[config.mk]
export PLATFORM = asap7
export DESIGN_NAME = cic_dec_ctrl
export DESIGN_NICKNAME = d
export VERILOG_FILES = /design/src/rtl/cic_dec_ctrl.sv
export SDC_FILE = /design/constraint.sdc
export NUM_CORES = 1
export LEC_CHECK = 0
export BUFFER_PORTS_ARGS = -buffer_cell BUFx4_ASAP7_75t_R
export CAP_MARGIN = 40
export CORE_MARGIN = 1.5
export CORE_UTILIZATION = 66
export CORNER = BC
export CTS_CLUSTER_SIZE = 10
export DETAILED_ROUTE_END_ITERATION = 16
export HOLD_SLACK_MARGIN = 15.0
export PLACE_DENSITY = 0.95
export SLEW_MARGIN = 20
export SYNTH_ARGS = -nofsm -noshare
export SYNTH_HDL_FRONTEND = slang
export SYNTH_SLANG_ARGS = --single-unit
[constraint.sdc]
# times in ps, capacitances in fF
create_clock -name clk -period 930 [get_ports clk]
set_clock_uncertainty 15 [all_clocks]
set_input_delay 46.5 -clock clk [delete_from_list [all_inputs] [get_ports clk]]
set_output_delay 46.5 -clock clk [all_outputs]
set_load 10 [all_outputs]
[src/rtl/cic_dec_ctrl.sv]
// rtl/cic_dec_ctrl.sv - CIC decimator sequencer, settle discard, shift/saturate scaler and FWFT output FIFO
// Optional round-half-up scaling via CIC_DEC_CTRL_ROUND_EN.
module cic_dec_ctrl #(
  parameter int IN_W       = 35,
  parameter int OUT_W      = 16,
  parameter int SETTLE_N   = 5,
  parameter int FIFO_DEPTH = 4
) (
  input  logic                    clk,
  input  logic                    rstn,
  input  logic                    en,
  input  logic [5:0]              shift_cfg,
  input  logic signed [IN_W-1:0]  cic_dat,
  input  logic                    cic_vld,
  output logic                    cic_rstn,
  output logic [OUT_W-1:0]        m_dat,
  output logic                    m_valid,
  input  logic                    m_ready,
  output logic                    busy,
  output logic                    ovf,
  output logic                    sat,
  input  logic                    clr_flags
);

  localparam int AW = $clog2(FIFO_DEPTH);
  localparam int CW = $clog2(SETTLE_N + 1);
  localparam logic [5:0] MAX_SHIFT = 6'(IN_W - 1);
  localparam logic signed [IN_W:0] MAX_V = (IN_W+1)'((2 ** (OUT_W - 1)) - 1);
  localparam logic signed [IN_W:0] MIN_V = -MAX_V - (IN_W+1)'(1);

  typedef enum logic [1:0] {IDLE, SETTLE, RUN, DRAIN} state_t;

  state_t                 state;
  logic [5:0]             shift_reg;
  logic [CW-1:0]          settle_cnt;

  logic                   cap_vld;
  logic signed [IN_W-1:0] cap_dat;
  logic                   sc_vld;
  logic [OUT_W-1:0]       sc_dat;

  logic [OUT_W-1:0]       mem [FIFO_DEPTH];
  logic [AW-1:0]          wr_ptr;
  logic [AW-1:0]          rd_ptr;
  logic [AW:0]            count;

  logic signed [IN_W:0]   sc_sum;
  logic signed [IN_W:0]   sc_y;
  logic                   sat_hi;
  logic                   sat_lo;
  logic [OUT_W-1:0]       sc_q;
  logic                   full;
  logic                   pop;
  logic                   do_push;
  logic                   ovf_set;
  logic                   sat_set;
  logic                   pipe_idle;

  // Sum is one bit wider than the input so the rounding offset never wraps.
  always_comb begin
    sc_sum = {cap_dat[IN_W-1], cap_dat};
`ifdef CIC_DEC_CTRL_ROUND_EN
    if (shift_reg != 6'd0)
      sc_sum = sc_sum + ((IN_W+1)'(1) << (shift_reg - 6'd1));
`else
`endif
    sc_y   = sc_sum >>> shift_reg;
    sat_hi = sc_y > MAX_V;
    sat_lo = sc_y < MIN_V;
    if (sat_hi)
      sc_q = MAX_V[OUT_W-1:0];
    else if (sat_lo)
      sc_q = MIN_V[OUT_W-1:0];
    else
      sc_q = sc_y[OUT_W-1:0];
  end

  assign full      = (count == (AW+1)'(FIFO_DEPTH));
  assign m_valid   = (count != '0);
  assign m_dat     = m_valid ? mem[rd_ptr] : '0;
  assign pop       = m_valid && m_ready;
  assign do_push   = sc_vld && (!full || pop);
  assign ovf_set   = sc_vld && full && !pop;
  assign sat_set   = cap_vld && (sat_hi || sat_lo);
  assign pipe_idle = !cap_vld && !sc_vld && (count == '0);

  always_ff @(posedge clk or negedge rstn) begin
    if (!rstn) begin
      state      <= IDLE;
      shift_reg  <= '0;
      settle_cnt <= '0;
      cic_rstn   <= 1'b0;
      busy       <= 1'b0;
    end else begin
      case (state)
        IDLE: begin
          if (en) begin
            state      <= SETTLE;
            shift_reg  <= (shift_cfg > MAX_SHIFT) ? MAX_SHIFT : shift_cfg;
            settle_cnt <= '0;
            cic_rstn   <= 1'b1;
            busy       <= 1'b1;
          end
        end
        SETTLE: begin
          if (!en) begin
            state    <= IDLE;
            cic_rstn <= 1'b0;
            busy     <= 1'b0;
          end else if (cic_vld) begin
            if (settle_cnt == CW'(SETTLE_N - 1))
              state <= RUN;
            else
              settle_cnt <= settle_cnt + CW'(1);
          end
        end
        RUN: begin
          if (!en)
            state <= DRAIN;
        end
        DRAIN: begin
          if (pipe_idle) begin
            state    <= IDLE;
            cic_rstn <= 1'b0;
            busy     <= 1'b0;
          end
        end
        default: begin
          state    <= IDLE;
          cic_rstn <= 1'b0;
          busy     <= 1'b0;
        end
      endcase
    end
  end

  // Capture, scale and push form a three-edge pipeline ahead of the FIFO head.
  always_ff @(posedge clk or negedge rstn) begin
    if (!rstn) begin
      cap_vld <= 1'b0;
      cap_dat <= '0;
      sc_vld  <= 1'b0;
      sc_dat  <= '0;
      wr_ptr  <= '0;
      rd_ptr  <= '0;
      count   <= '0;
      ovf     <= 1'b0;
      sat     <= 1'b0;
    end else begin
      cap_vld <= (state == RUN) && cic_vld;
      if ((state == RUN) && cic_vld)
        cap_dat <= cic_dat;
      sc_vld <= cap_vld;
      if (cap_vld)
        sc_dat <= sc_q;
      if (do_push)
        wr_ptr <= wr_ptr + AW'(1);
      if (pop)
        rd_ptr <= rd_ptr + AW'(1);
      if (do_push && !pop)
        count <= count + (AW+1)'(1);
      else if (pop && !do_push)
        count <= count - (AW+1)'(1);
      if (ovf_set)
        ovf <= 1'b1;
      else if (clr_flags)
        ovf <= 1'b0;
      if (sat_set)
        sat <= 1'b1;
      else if (clr_flags)
        sat <= 1'b0;
    end
  end

  always_ff @(posedge clk) begin
    if (do_push)
      mem[wr_ptr] <= sc_dat;
  end

endmodule

# Word level (Yosys, flattened, before mapping)

Memories as Yosys holds them, arrays and structs flattened.
Cells that the tools add are included.

Word-level logic and storage cells: 93
Input bits: 47
RAM bits: 64
Output and inout bits: 21
Memories kept: 1
Register bits after elaboration: 74

Memories:

| name | depth | width | rd ports | clocked after memory_dff | wr ports | line | text |
|---|---|---|---|---|---|---|---|
| mem  | 4     | 16    | 1        | 0                        | 1        | 42   | `logic [OUT_W-1:0] mem [FIFO_DEPTH];` |

Shift operators: 1
Add/subtract/negate cells: 5
Reductions and logical operators: 29
$lt $le $gt $ge: 3
Eq/ne operators: 14
Mux-type cells: 27

Operator list:

| operator               | number |
|---|---|
| $mux W16               | 3 |
| $gt A36 B16 Y1 const B | 1 |
| $lt A36 B16 Y1 const B | 1 |
| $sshr A35 B6 Y36       | 1 |
| $mux W3                | 6 |
| $ne A2 B2 Y1 const B   | 7 |
| $mux W2                | 6 |
| $logic_and A1 B1 Y1    | 10 |
| $reduce_and A5 Y1      | 2 |
| $mux W1                | 8 |
| $pmux W2 S4            | 1 |
| $reduce_bool A2 Y1     | 4 |
| $add A3 B1 Y3 const B  | 2 |
| $eq A3 B3 Y1 const B   | 2 |
| $gt A6 B6 Y1 const B   | 1 |
| $mux W6                | 1 |
| $ne A3 B3 Y1 const B   | 2 |
| $pmux W3 S2            | 1 |
| $reduce_bool A3 Y1     | 2 |
| $logic_not A1 Y1       | 5 |
| $add A2 B1 Y2 const B  | 2 |
| $eq A2 B2 Y1 const B   | 2 |
| $reduce_and A4 Y1      | 1 |
| $logic_not A3 Y1       | 1 |
| other kinds (6)        | 7 |

# Depth between registers and ports, before layout

Gate-level depths: netlist of the first run.

Word-level depth: 8
Depth in mapped cells: 12
Mapped depth without buffers: 9

# Least setup slack after synthesis of the first run

OpenSTA, ideal clock, no wires.

Kind: register to register
Start point: reg shift_reg[1]
End point: reg sc_dat[1]
Period minus slack after synthesis: 303.6 ps
Path buffers: 2
Data arrival time: 282.6 ps
Setup time: 5.9 ps
Setup slack: 626.4 ps
Required time: 909.1 ps
Stages on the path, launching flop included: 12
Cell sequence: DFFASRHQNx1 > BUFx6f > BUFx12f > NAND2x1 > OA211x2 > OA31x2 > OA33x2 > OA211x2 > OR4x1 > OA33x2 > OA21x2 > OA211x2

Longest elaborated chain between the ends: 4
Elaborated cells between the ends (all ways): 5
Those cells by class: 2 x order compare; 1 x shift; 2 x mux

RTL lines:

| element                | line | text |
|---|---|---|
| start, declared        | 34   | `logic [5:0] shift_reg;` |
| start signal, assigned | 99   | `shift_reg <= (shift_cfg > MAX_SHIFT) ? MAX_SHIFT : shift_cfg;` |
| $sshr A35 B6 Y36 *     | 67   | `sc_y = sc_sum >>> shift_reg;` |
| $lt A36 B16 Y1         | 69   | `sat_lo = sc_y < MIN_V;` |
| $mux W16               | 72   | `else if (sat_lo)` |
| $mux W16 *             | 70   | `if (sat_hi)` |
| end signal, assigned   | 155  | `sc_dat <= sc_q;` |
| end, declared          | 40   | `logic [OUT_W-1:0] sc_dat;` |

Every way passes the cells marked *; elsewhere a longest branch is shown, timed or not.
A chain may end at the register's enable or synchronous reset.

# Worst setup path after layout of the first run

Start point: reg shift_reg[0]
End point: reg sc_dat[1]

The elaborated chain is that of the path after synthesis.

==> impl_results.md, run 1 <==
- Run status: finished, final reports clean
- Vert. Die Dim: ~17 µm
- Hold_ws: 19.1 ps
- Minimum clock period after layout: 454 ps
- Register area: 46.7 µm²
- YS warnings: 1
- Area growth syn-to-layout: 17.8%
- Largest register FFs: 64
- Hold_buf cts: ~130
- Seq/Total Area, Yosys: 0.352
- Hold WC Path Type: in2reg
- Worst slew margin: 0.478
- First-pass GRT wire length: about 4.7 mm
- Residual DRC count: 0
- Area leader, netlist: DFFASRHQNx1
- Final nets: 1321
- Post-Syn Instances: 1049
- Top reg by flops: mem
- DP Cell Count: 1224
- Largest net degree at the start of global routing: 58
- Via/cell ratio: around 7.7
- Crit Path Class: reg2reg
- Ratio of cells with drive above 1 in the final layout: 0.419
- WL/cell: 2.10 µm
- Top flop regs: mem: 64 flops, cap_dat: 35 flops, sc_dat: 16 flops
- Sink Count: 138
- DR iter-0 viols: 377
- Starting Density: 0.668
- #FFs+latches synth: 138
- Synth top area cells: DFFASRHQNx1 21%, DFFHQNx1 14%, OA211x2 8.9%
- Die area: 295 µm²
- I/O Buffers: 67
- Site row count: 52
- Yosys top cell area share: 0.211
- H-tree depth: 4
- Cts repair resizes: 0
- Final setup TNS: 0 ps
- I/O pin count: 68
- VDD IR-drop max: 0.00278 V
- CP startpoint kind: register
- Post-CTS Setup Inserts: 0
- Vias in the first global route: 9866
- CP Capture Type: register
- Worst-Skew Late Latency: 64 ps
- Root buffer cell: BUFx4
- Synth Cell Area: 133 µm²
- GRT Total Usage: 0.118
- Post-synth cell types: 38
- DR WL M4: 319 µm
- Synth Area per Inst: about 0.13 µm²
- Crit path max fanout: 30
- Placer Congestion: 0.637
- Slew at the pin closest to its max-slew limit: approximately 170 ps
- Reg clk slew, reported paths: 13 ps
- WL M3: between 1.5 and 2 mm
- Max-Cap Viols: 0
- # diodes: 0
- CP max-delay cell: INVx1
- Remaining Overflow, GRT: 0
- Crit share post-route: 0.488
- Maximum root-to-sink buffer count: 2
- First-pass DRT Iterations: 4
- Critical path required time: 971 ps
- Total CTS buffers: 17
- Setup-failing EPs final: 0
- Number of routed nets with antenna violations: 0
- DRT M2 WL: roughly 910 µm
- Final Hold Fails: 0
- Slew Limit Fails: 0
- Vias: 10.6k
- Final cell count without fillers: 1390
- Max stage delay on crit path: 81 ps
- Post-synth top flop: DFFASRHQNx1
- Area of the multi-input gates: 75.8 µm²
- Fmax: 2.20 GHz
- Total Wirelength: 2.92 mm
- Critical path data arrival time: between 400 and 500 ps
- FFs w/ async S/R, synth: 0.536
- Layout fillers: 809
- Leakage dissipation: 93.4 nW
- DP Wirelength: 1.85 mm
- CORE AREA: roughly 200 µm²
- Die Wd: 17.2 µm
- Power per Cell Area: 10100 nW/µm²
- Crit path cell chain: INVx1, OA211x2, OA31x2, OA33x2, OA211x2, OR4x1, OA33x2, OA21x2, OA211x2
- TritonCTS clock tree: done
- CP most frequent cell: OA211x2
- RSZ-0062 raised after global routing: no
==> metal layers <==
layer / up-vias / share of wire / global-route usage
M1: 4053 / - / -
M2: 5738 / 0.31 / 0.240
M3: 767 / 0.55 / 0.267
M5: 2 / 0.032 / 0.0321
M6: 0 / 0.0010 / 0
M7: - / 0 / 0
M4: 88 / 0.11 / 0.0278
==> critical path, delay by kind of cell (launching register included) <==
family | cells | cell delay [ps]
flops | 1 | 81
simple gates | 1 | 25
buf+inv | 1 | 81
compound gates | 7 | 231
==> cells by family after synthesis <==
logic type             Yosys count  synth area share
AO/OA/AOI/OAI                  394             0.336
AND/OR/NAND/NOR                340             0.228
buffers and inverters          170            0.0761
flip-flops                     138             0.352
XOR/XNOR                         6           0.00725
other                            1          0.000330
==> final timing paths <==
kind / startpoint / to / slack (ps) / depth (start not counted)
worst min register to register: mem[1][9] / mem[1][9] / 21 / 1
max in group asynchronous: rstn / count[0] / 782 / 6
min in group asynchronous: rstn / settle_cnt[0] / 26 / 5
worst max-delay path: shift_reg[0] / sc_dat[1] / 476 / 9
worst max register to register: shift_reg[0] / sc_dat[1] / 476 / 9
worst min-delay path: en / state[1] / 19 / 5
==> cells in the mapped netlist, types with 5 or more instances <==
cell	n
AO32x1	7
OR2x2	21
AO22x1	18
OA211x2	101
AO21x1	87
DFFHQNx1	64
AO221x1	9
INVx1	89
NAND2x1	108
AO31x2	7
OR4x1	5
DFFASRHQNx1	74
AND4x1	5
AND3x1	42
OA31x2	6
AND2x2	67
BUFx2	73
OR3x1	36
AOI21x1	68
OA21x2	79
NOR2x1	48
==> layout make-up <==
| cell class | instances | area share |
|---|---|---|
| inverters | 91 | 0.0256 |
| tie cells | 74 | 0.0207 |
| multi-input cells | 740 | 0.485 |
| repair buffers | 212 | 0.120 |
| flip-flops and latches | 138 | 0.299 |
| clock inverters | 11 | 0.00718 |
| clock buffers | 20 | 0.0235 |
| well taps | 104 | 0.0194 |
==> report_power, final <==
group          internal [W]  total, W  switching [W]  leakage [nW]
logic              0.000472  0.000873       0.000402          71.9
clock network      0.000115  0.000212      0.0000960          4.10
registers          0.000374  0.000498       0.000124          17.4
total              0.000961   0.00158       0.000622          93.4
==> cells in the final DEF, fill, tap and decap left out, types with 9 or more instances in the layout <==
cell type	instances
AND3x1	41
NOR2x1	48
BUFx10	18
AND2x2	67
AOI21x1	68
OA211x2	101
AO221x1	9
DFFASRHQNx1	74
AO22x1	18
BUFx2	135
TIEHIx1	74
DFFHQNx1	64
OR3x1	36
INVx1	89
BUFx4	68
OA21x2	79
AO21x1	87
OR2x2	21
NAND2x1	108
==> per-stage QoR <==
step                      utilization  setup WS (ps)  power, W  area (µm²)
final                           0.787            476   0.00158         156
after floorplan                     -            626   0.00123         136
after detailed placement        0.712            497   0.00131         141
after global routing            0.787            474   0.00162         156
after global placement          0.705            430   0.00129         140
after CTS                       0.785            488   0.00156         156
Power figures use the tool's default switching activity.
==> run 2: changes to the inputs <==
- CORE_UTILIZATION: 66 -> 56
- PLACE_DENSITY: 0.95 -> 0.87
- clock period: 930 -> 370 ps (I/O delays scaled with it)
==> run 2 against run 1 <==
Non-clock buffer count grew 118. Largest power group unchanged. Critical endpoint is now sat. Combinational power grew to 2.6 times the previous value. Highest routed layer is now M5. Sequential share of layout area down 2.0 points. Sequential power is 140% higher.
==> impl_results.md, run 2 (synthesized netlist as in run 1, its figures left out) <==
- Placer Congestion: 0.590 (-7.4%)
- Register area: 46.7 µm² (unchanged)
- Slew at the pin closest to its max-slew limit: 134 ps (-33.0 ps)
- I/O Buffers: 67 (unchanged)
- Starting Density: 0.572 (-0.0957)
- Maximum root-to-sink buffer count: 2 (unchanged)
- Max-Cap Viols: 0 (unchanged)
- Site row count: 56 (+7.7%)
- RSZ-0062 raised after global routing: no
- Final setup TNS: 0 ps (unchanged)
- Most frequent cells in the layout: 237 x BUFx2, 108 x NAND2x1, 101 x OA211x2
- Worst hold path depth: 7 (+2)
- Fmax: 2.85 GHz (+29%)
- Buffers plus inverters on the worst setup path: 2 (+1)
- Vias in the first global route: 10.1k (+2.8%)
- Crit Path Class: reg2reg
- CP Capture Type: register
- Ratio of cells with drive above 1 in the final layout: 0.468 (+0.0492)
- Final nets: 1439 (+8.9%)
- GRT Total Usage: 0.109 (-0.00898)
- Crit path max fanout: 43 (+43%)
- Hold_buf cts: 226 (+70%)
- Worst Hold End: cap_dat[34]
- Crit share post-route: 0.949 (+0.461)
- Total Wirelength: 3.11 mm (+6.6%)
- Total CTS buffers: 17 (unchanged)
- Sink Count: 138 (unchanged)
- Top flop regs: mem: 64 flops, cap_dat: 35 flops, sc_dat: 16 flops
- WL/cell: 2.05 µm (-2.4%)
- Run status: finished, final reports clean
- WL M3: 1.70 mm (+6.8%)
- Worst-Skew Late Latency: 65 ps (about the same)
- Cts repair resizes: 0 (unchanged)
- Hold WC Path Type: in2reg
- Slew Limit Fails: 0 (unchanged)
- VDD IR-drop max: 0.00805 V (+190%)
- R2r startpoint: shift_reg[1]
- Fin util: 0.723 (-0.0638)
- Via/cell ratio: 7.43 (-3.0%)
- Power per Cell Area: 24600 nW/µm² (+140%)
- Hold_sp: cic_dat[34]
- Final Hold Fails: 0 (unchanged)
- Largest net degree at the start of global routing: 75 (+29%)
- Worst slew margin: 0.581 (+0.103)
- Setup-failing EPs final: 0 (unchanged)
- Vert. Die Dim: 18.4 µm (+7.1%)
- TritonCTS clock tree: done
- Die area: 338 µm² (+15%)
- First-pass DRT Iterations: 4 (unchanged)
- Cell count of the worst reg-to-reg path: 11 (+2)
- Max stage delay on crit path: 43 ps (-38 ps)
- Residual DRC count: 0 (unchanged)
- H-tree depth: 4 (unchanged)
- Vias: 11.3k (+5.9%)
- Number of routed nets with antenna violations: 0 (unchanged)
- Area growth syn-to-layout: 26.4%
- DR iter-0 viols: 264 (-30%)
- Post-CTS Setup Inserts: 0 (unchanged)
- First-pass GRT wire length: 4.95 mm (+5.5%)
- Area of the multi-input gates: 75.8 µm² (unchanged)
- Die Wd: 18.4 µm (+7.1%)
- Layout fillers: 943 (+17%)
- Critical path required time: 412 ps (-559 ps)
- Leakage dissipation: 99.3 nW (+6.3%)
- DR WL M4: 329 µm (+3.1%)
- CORE AREA: 232 µm² (+17%)
- R2R setup slack: 19 ps (-457 ps)
- CP max-delay cell: DFFASRHQNx1
- Crit path cell chain: BUFx6f, BUFx6f, AND2x2, AOI21x1, AO22x1, AO221x1, OA211x2, OR4x1, OA33x2, OA21x2, AO221x1
- CP top delay family: compound AO/OA/AOI/OAI gates
- Remaining Overflow, GRT: 0 (unchanged)
- DRT M2 WL: 1.01 mm (+11%)
- CP startpoint kind: register
- I/O pin count: 68 (unchanged)
- Top reg by flops: mem
- Critical path data arrival time: 393 ps (-102 ps)
- Largest register FFs: 64 (unchanged)
- Minimum clock period after layout: 351 ps (-103 ps)
- DP Wirelength: 1.88 mm (+1.4%)
- Reg clk slew, reported paths: 14 ps (+2 ps)
- FF-to-FF End: sat
- Most common cell after layout, fill and taps aside: BUFx2
- # diodes: 0 (unchanged)
- Root buffer cell: BUFx4
## run 2: stage by stage
stage,area (µm²),total power (W),setup WS (ps),hold slack [ps],cells
CTS,166,0.00407,32.2,15.1,1504
finish,168,0.00412,18.8,16.2,1517
detailed placement,142,0.00331,36.8,21.2,1246
global route,168,0.00423,16.8,15.3,1517
floorplan,136,0.00308,66.4,-13.4,1122
global placement,142,0.00328,40.6,20.9,1246
## run 2: worst max-delay path by stage
stage,from,to,slack [ps],cells after the start
5_1_grt,shift_reg[1],sat,17,11
2_1_floorplan,shift_reg[1],sc_dat[1],66,11
6_report,shift_reg[1],sat,19,11
3_5_place_dp,shift_reg[1],sat,37,11
3_3_place_gp,shift_reg[1],sc_dat[1],41,11
4_1_cts,shift_reg[1],sat,32,11
## run 2: tightest hold or removal path, stage by stage
cell and delay (ps):
BUFx2 11, BUFx2 12, BUFx2 12, BUFx4 17
BUFx2 12, AO21x1 14, BUFx2 12
## run 2: area by class of cell
| cell class | count | area share |
|---|---|---|
| clock buffers | 18 | 0.0227 |
| tie cells | 74 | 0.0193 |
| flip-flops and latches | 138 | 0.279 |
| clock inverters | 14 | 0.0212 |
| well taps | 112 | 0.0195 |
| repair buffers | 330 | 0.163 |
| inverters | 91 | 0.0239 |
| multi-input cells | 740 | 0.452 |
## run 2: routing by layer
metal / vias up / track usage / share of wire
M1: 4290 / - / -
M2: 6074 / 0.235 / 0.32
M3: 830 / 0.244 / 0.55
M4: 80 / 0.0234 / 0.11
M5: 0 / 0.0208 / 0.023
M6: 0 / 0 / 0
M7: - / 0 / 0
## run 2: power by group
group	total, W	leakage [nW]	internal [W]	switching [W]
registers	0.00122	17.4	0.000937	0.000281
clock network	0.000626	5.13	0.000330	0.000296
logic	0.00228	76.8	0.00122	0.00106
total	0.00412	99.3	0.00248	0.00164
==> run 3: changes to the inputs <==
- CORE_MARGIN: 1.5 -> default
- CORE_UTILIZATION: 56 -> 30
- PLACE_DENSITY: 0.87 -> 0.57
==> run 3 against run 2 <==
Sequential cell count unchanged. Register-to-register slack improved by 8 ps. First-iteration DRC count rose by 4.2%. Worst hold slack improved by 4.6 ps. Die area rose by 57%. Total power decreased by 0.52%. Critical path depth unchanged. Cell area up 0.96%. Sequential power down 3%. Non-clock buffer count grew 28. Utilization is 33 points lower. Final cell count increased by 4.6%.
==> impl_results.md, run 3 (synthesized netlist as in run 1, its figures left out) <==
- DP Wirelength: 2.10 mm (+12%)
- TritonCTS clock tree: done
- CP max-delay cell: DFFASRHQNx1
- WL M3: 1.60 mm (-6.2%)
- Residual DRC count: 0 (unchanged)
- First-pass DRT Iterations: 4 (unchanged)
- Die Wd: 23.0 µm (+25%)
- Power per Cell Area: 24200 nW/µm² (-1.5%)
- I/O pin count: 68 (unchanged)
- Pre-CTS setup slack: 34.5 ps (-2.33 ps)
- Sink Count: 138 (unchanged)
- Vias: 10.7k (-5.1%)
- Total CTS buffers: 17 (unchanged)
- H-tree depth: 4 (unchanged)
- WL/cell: 1.93 µm (-5.9%)
- Via/cell ratio: 6.74 (-9.3%)
- Largest net degree at the start of global routing: 75 (unchanged)
- GRT Total Usage: 0.0708 (-0.0378)
- RSZ-0062 raised after global routing: no
- Final Hold Fails: 0 (unchanged)
- Top flop regs: mem: 64 flops, cap_dat: 35 flops, sc_dat: 16 flops
- Reg clk slew, reported paths: 13 ps (about the same)
- Crit path from: shift_reg[1]
- Leakage dissipation: 101 nW (+1.2%)
- CP Capture Type: register
- Critical path required time: 410 ps (-2 ps)
- R2r startpoint: shift_reg[1]
- Ratio of cells with drive above 1 in the final layout: 0.478 (+0.00969)
- Final setup TNS: 0 ps (unchanged)
- Starting Density: 0.305 (-0.268)
- Site row count: 77 (+38%)
- Placer Congestion: 0.576 (-2.4%)
- Max-Cap Viols: 0 (unchanged)
- Minimum clock period after layout: 343 ps (-8.22 ps)
- Post-CTS Setup Inserts: 0 (unchanged)
- CP most frequent cell: OA211x2
- CP top delay family: compound AO/OA/AOI/OAI gates
- DR iter-0 viols: 275 (+4.2%)
- Die area: 530 µm² (+57%)
- Critical path data arrival time: 383 ps (-10 ps)
- Register area: 46.7 µm² (unchanged)
- Slew Limit Fails: 0 (unchanged)
- Layout fillers: 2103 (+120%)
- Final nets: 1467 (+1.9%)
- Top reg by flops: mem
- Setup-failing EPs final: 0 (unchanged)
- Crit path cell chain: BUFx6f, BUFx6f, AND4x1, NAND2x1, OA21x2, OR2x2, OA211x2, OA211x2, AO31x2, OR2x2, OA211x2
- DRT M2 WL: 1.25 mm (+24%)
- Largest register FFs: 64 (unchanged)
- DR WL M4: 176 µm (-47%)
- Area growth syn-to-layout: 27.6%
- Buffers plus inverters on the worst setup path: 2 (unchanged)
- Crit path max fanout: 55 (+28%)
- CORE AREA: 436 µm² (+88%)
- PnR worst setup slack: 27.0 ps (+8.22 ps)
- Most frequent cells in the layout: 265 x BUFx2, 108 x NAND2x1, 101 x OA211x2
- Max stage delay on crit path: 42 ps (about the same)
- Most common cell after layout, fill and taps aside: BUFx2
- Worst-Skew Late Latency: 67 ps (about the same)
- R2R setup slack: 27 ps (+8 ps)
- Hold_ws: 20.8 ps (+4.61 ps)
- # diodes: 0 (unchanged)
- Fmax: 2.92 GHz (+2.4%)
- First-pass GRT wire length: 4.91 mm (-0.65%)
- Total Wirelength: 3.06 mm (-1.6%)
- Crit Path Class: reg2reg
- VDD IR-drop max: 0.00812 V (+0.82%)
- Hold WC Path Type: in2reg
- Crit share post-route: 0.927 (-0.0222)
- Remaining Overflow, GRT: 0 (unchanged)
- Design area: 169 µm² (+0.96%)
- Tot Pwr: 0.00410 W (-0.52%)
- Vias in the first global route: 9759 (-3.8%)
- Vert. Die Dim: 23.0 µm (+25%)
- Root buffer cell: BUFx4
- Area of the multi-input gates: 75.8 µm² (unchanged)
- Slew at the pin closest to its max-slew limit: 137 ps (+2.84 ps)
- I/O Buffers: 67 (unchanged)
- Hold_sp: shift_cfg[5]
- Highest Signal Layer: M5
- Run status: finished, final reports clean
- CP startpoint kind: register
- Placed inst area: 144 µm² (+1.0%)
- Maximum root-to-sink buffer count: 2 (unchanged)
- Number of routed nets with antenna violations: 0 (unchanged)
- Worst slew margin: 0.572 (-0.00887)
[run 3: layout make-up]
| class | instances | share of cell area |
|---|---|---|
| Inverter | 91 | 0.0237 |
| Clock inverter | 8 | 0.00525 |
| Sequential cell | 138 | 0.276 |
| Tap cell | 154 | 0.0265 |
| Tie cell | 74 | 0.0191 |
| Timing Repair Buffer | 358 | 0.174 |
| Multi-Input combinational cell | 740 | 0.448 |
| Clock buffer | 24 | 0.0277 |
[run 3: worst reg2reg max path, stage by stage (launching register included)]
cell	delay, ps
DFFASRHQNx1	42
BUFx6f	31
BUFx6f	31
AND4x1	41
NAND2x1	7
OA21x2	15
OR2x2	19
OA211x2	27
OA211x2	27
AO31x2	20
OR2x2	25
OA211x2	31
[run 3: final timing paths]
path | endpoint | depth (start not counted)
setup / recovery | sc_dat[13] | 11
hold / removal | shift_reg[5] | 7
setup reg to reg | sc_dat[13] | 11
hold reg to reg | mem[3][0] | 1
max in group asynchronous | shift_reg[5] | 8
min in group asynchronous | cap_dat[0] | 8
[run 3: stage by stage]
stage / util / instances
floorplan: - / 1122
global placement: 0.329 / 1288
detailed placement: 0.330 / 1289
CTS: 0.386 / 1577
global route: 0.389 / 1587
finish: 0.389 / 1587
[run 3: power by group]
part           internal (W)  switching (W)
Sequential         0.000938       0.000246
Combinational       0.00123        0.00108
Clock              0.000366       0.000245
[run 3: timing repair]
item,in CTS,in global routing
hold buffers,256,8
endpoints found under the hold margin,130,54
gates resized for setup,0,0
[run 3: metal layers]
layer  vias up  track usage
M1        4346            -
M5           0       0.0120
M4          45       0.0171
M6           0            0
M2        5923        0.164
M3         388        0.150
M7           -            0
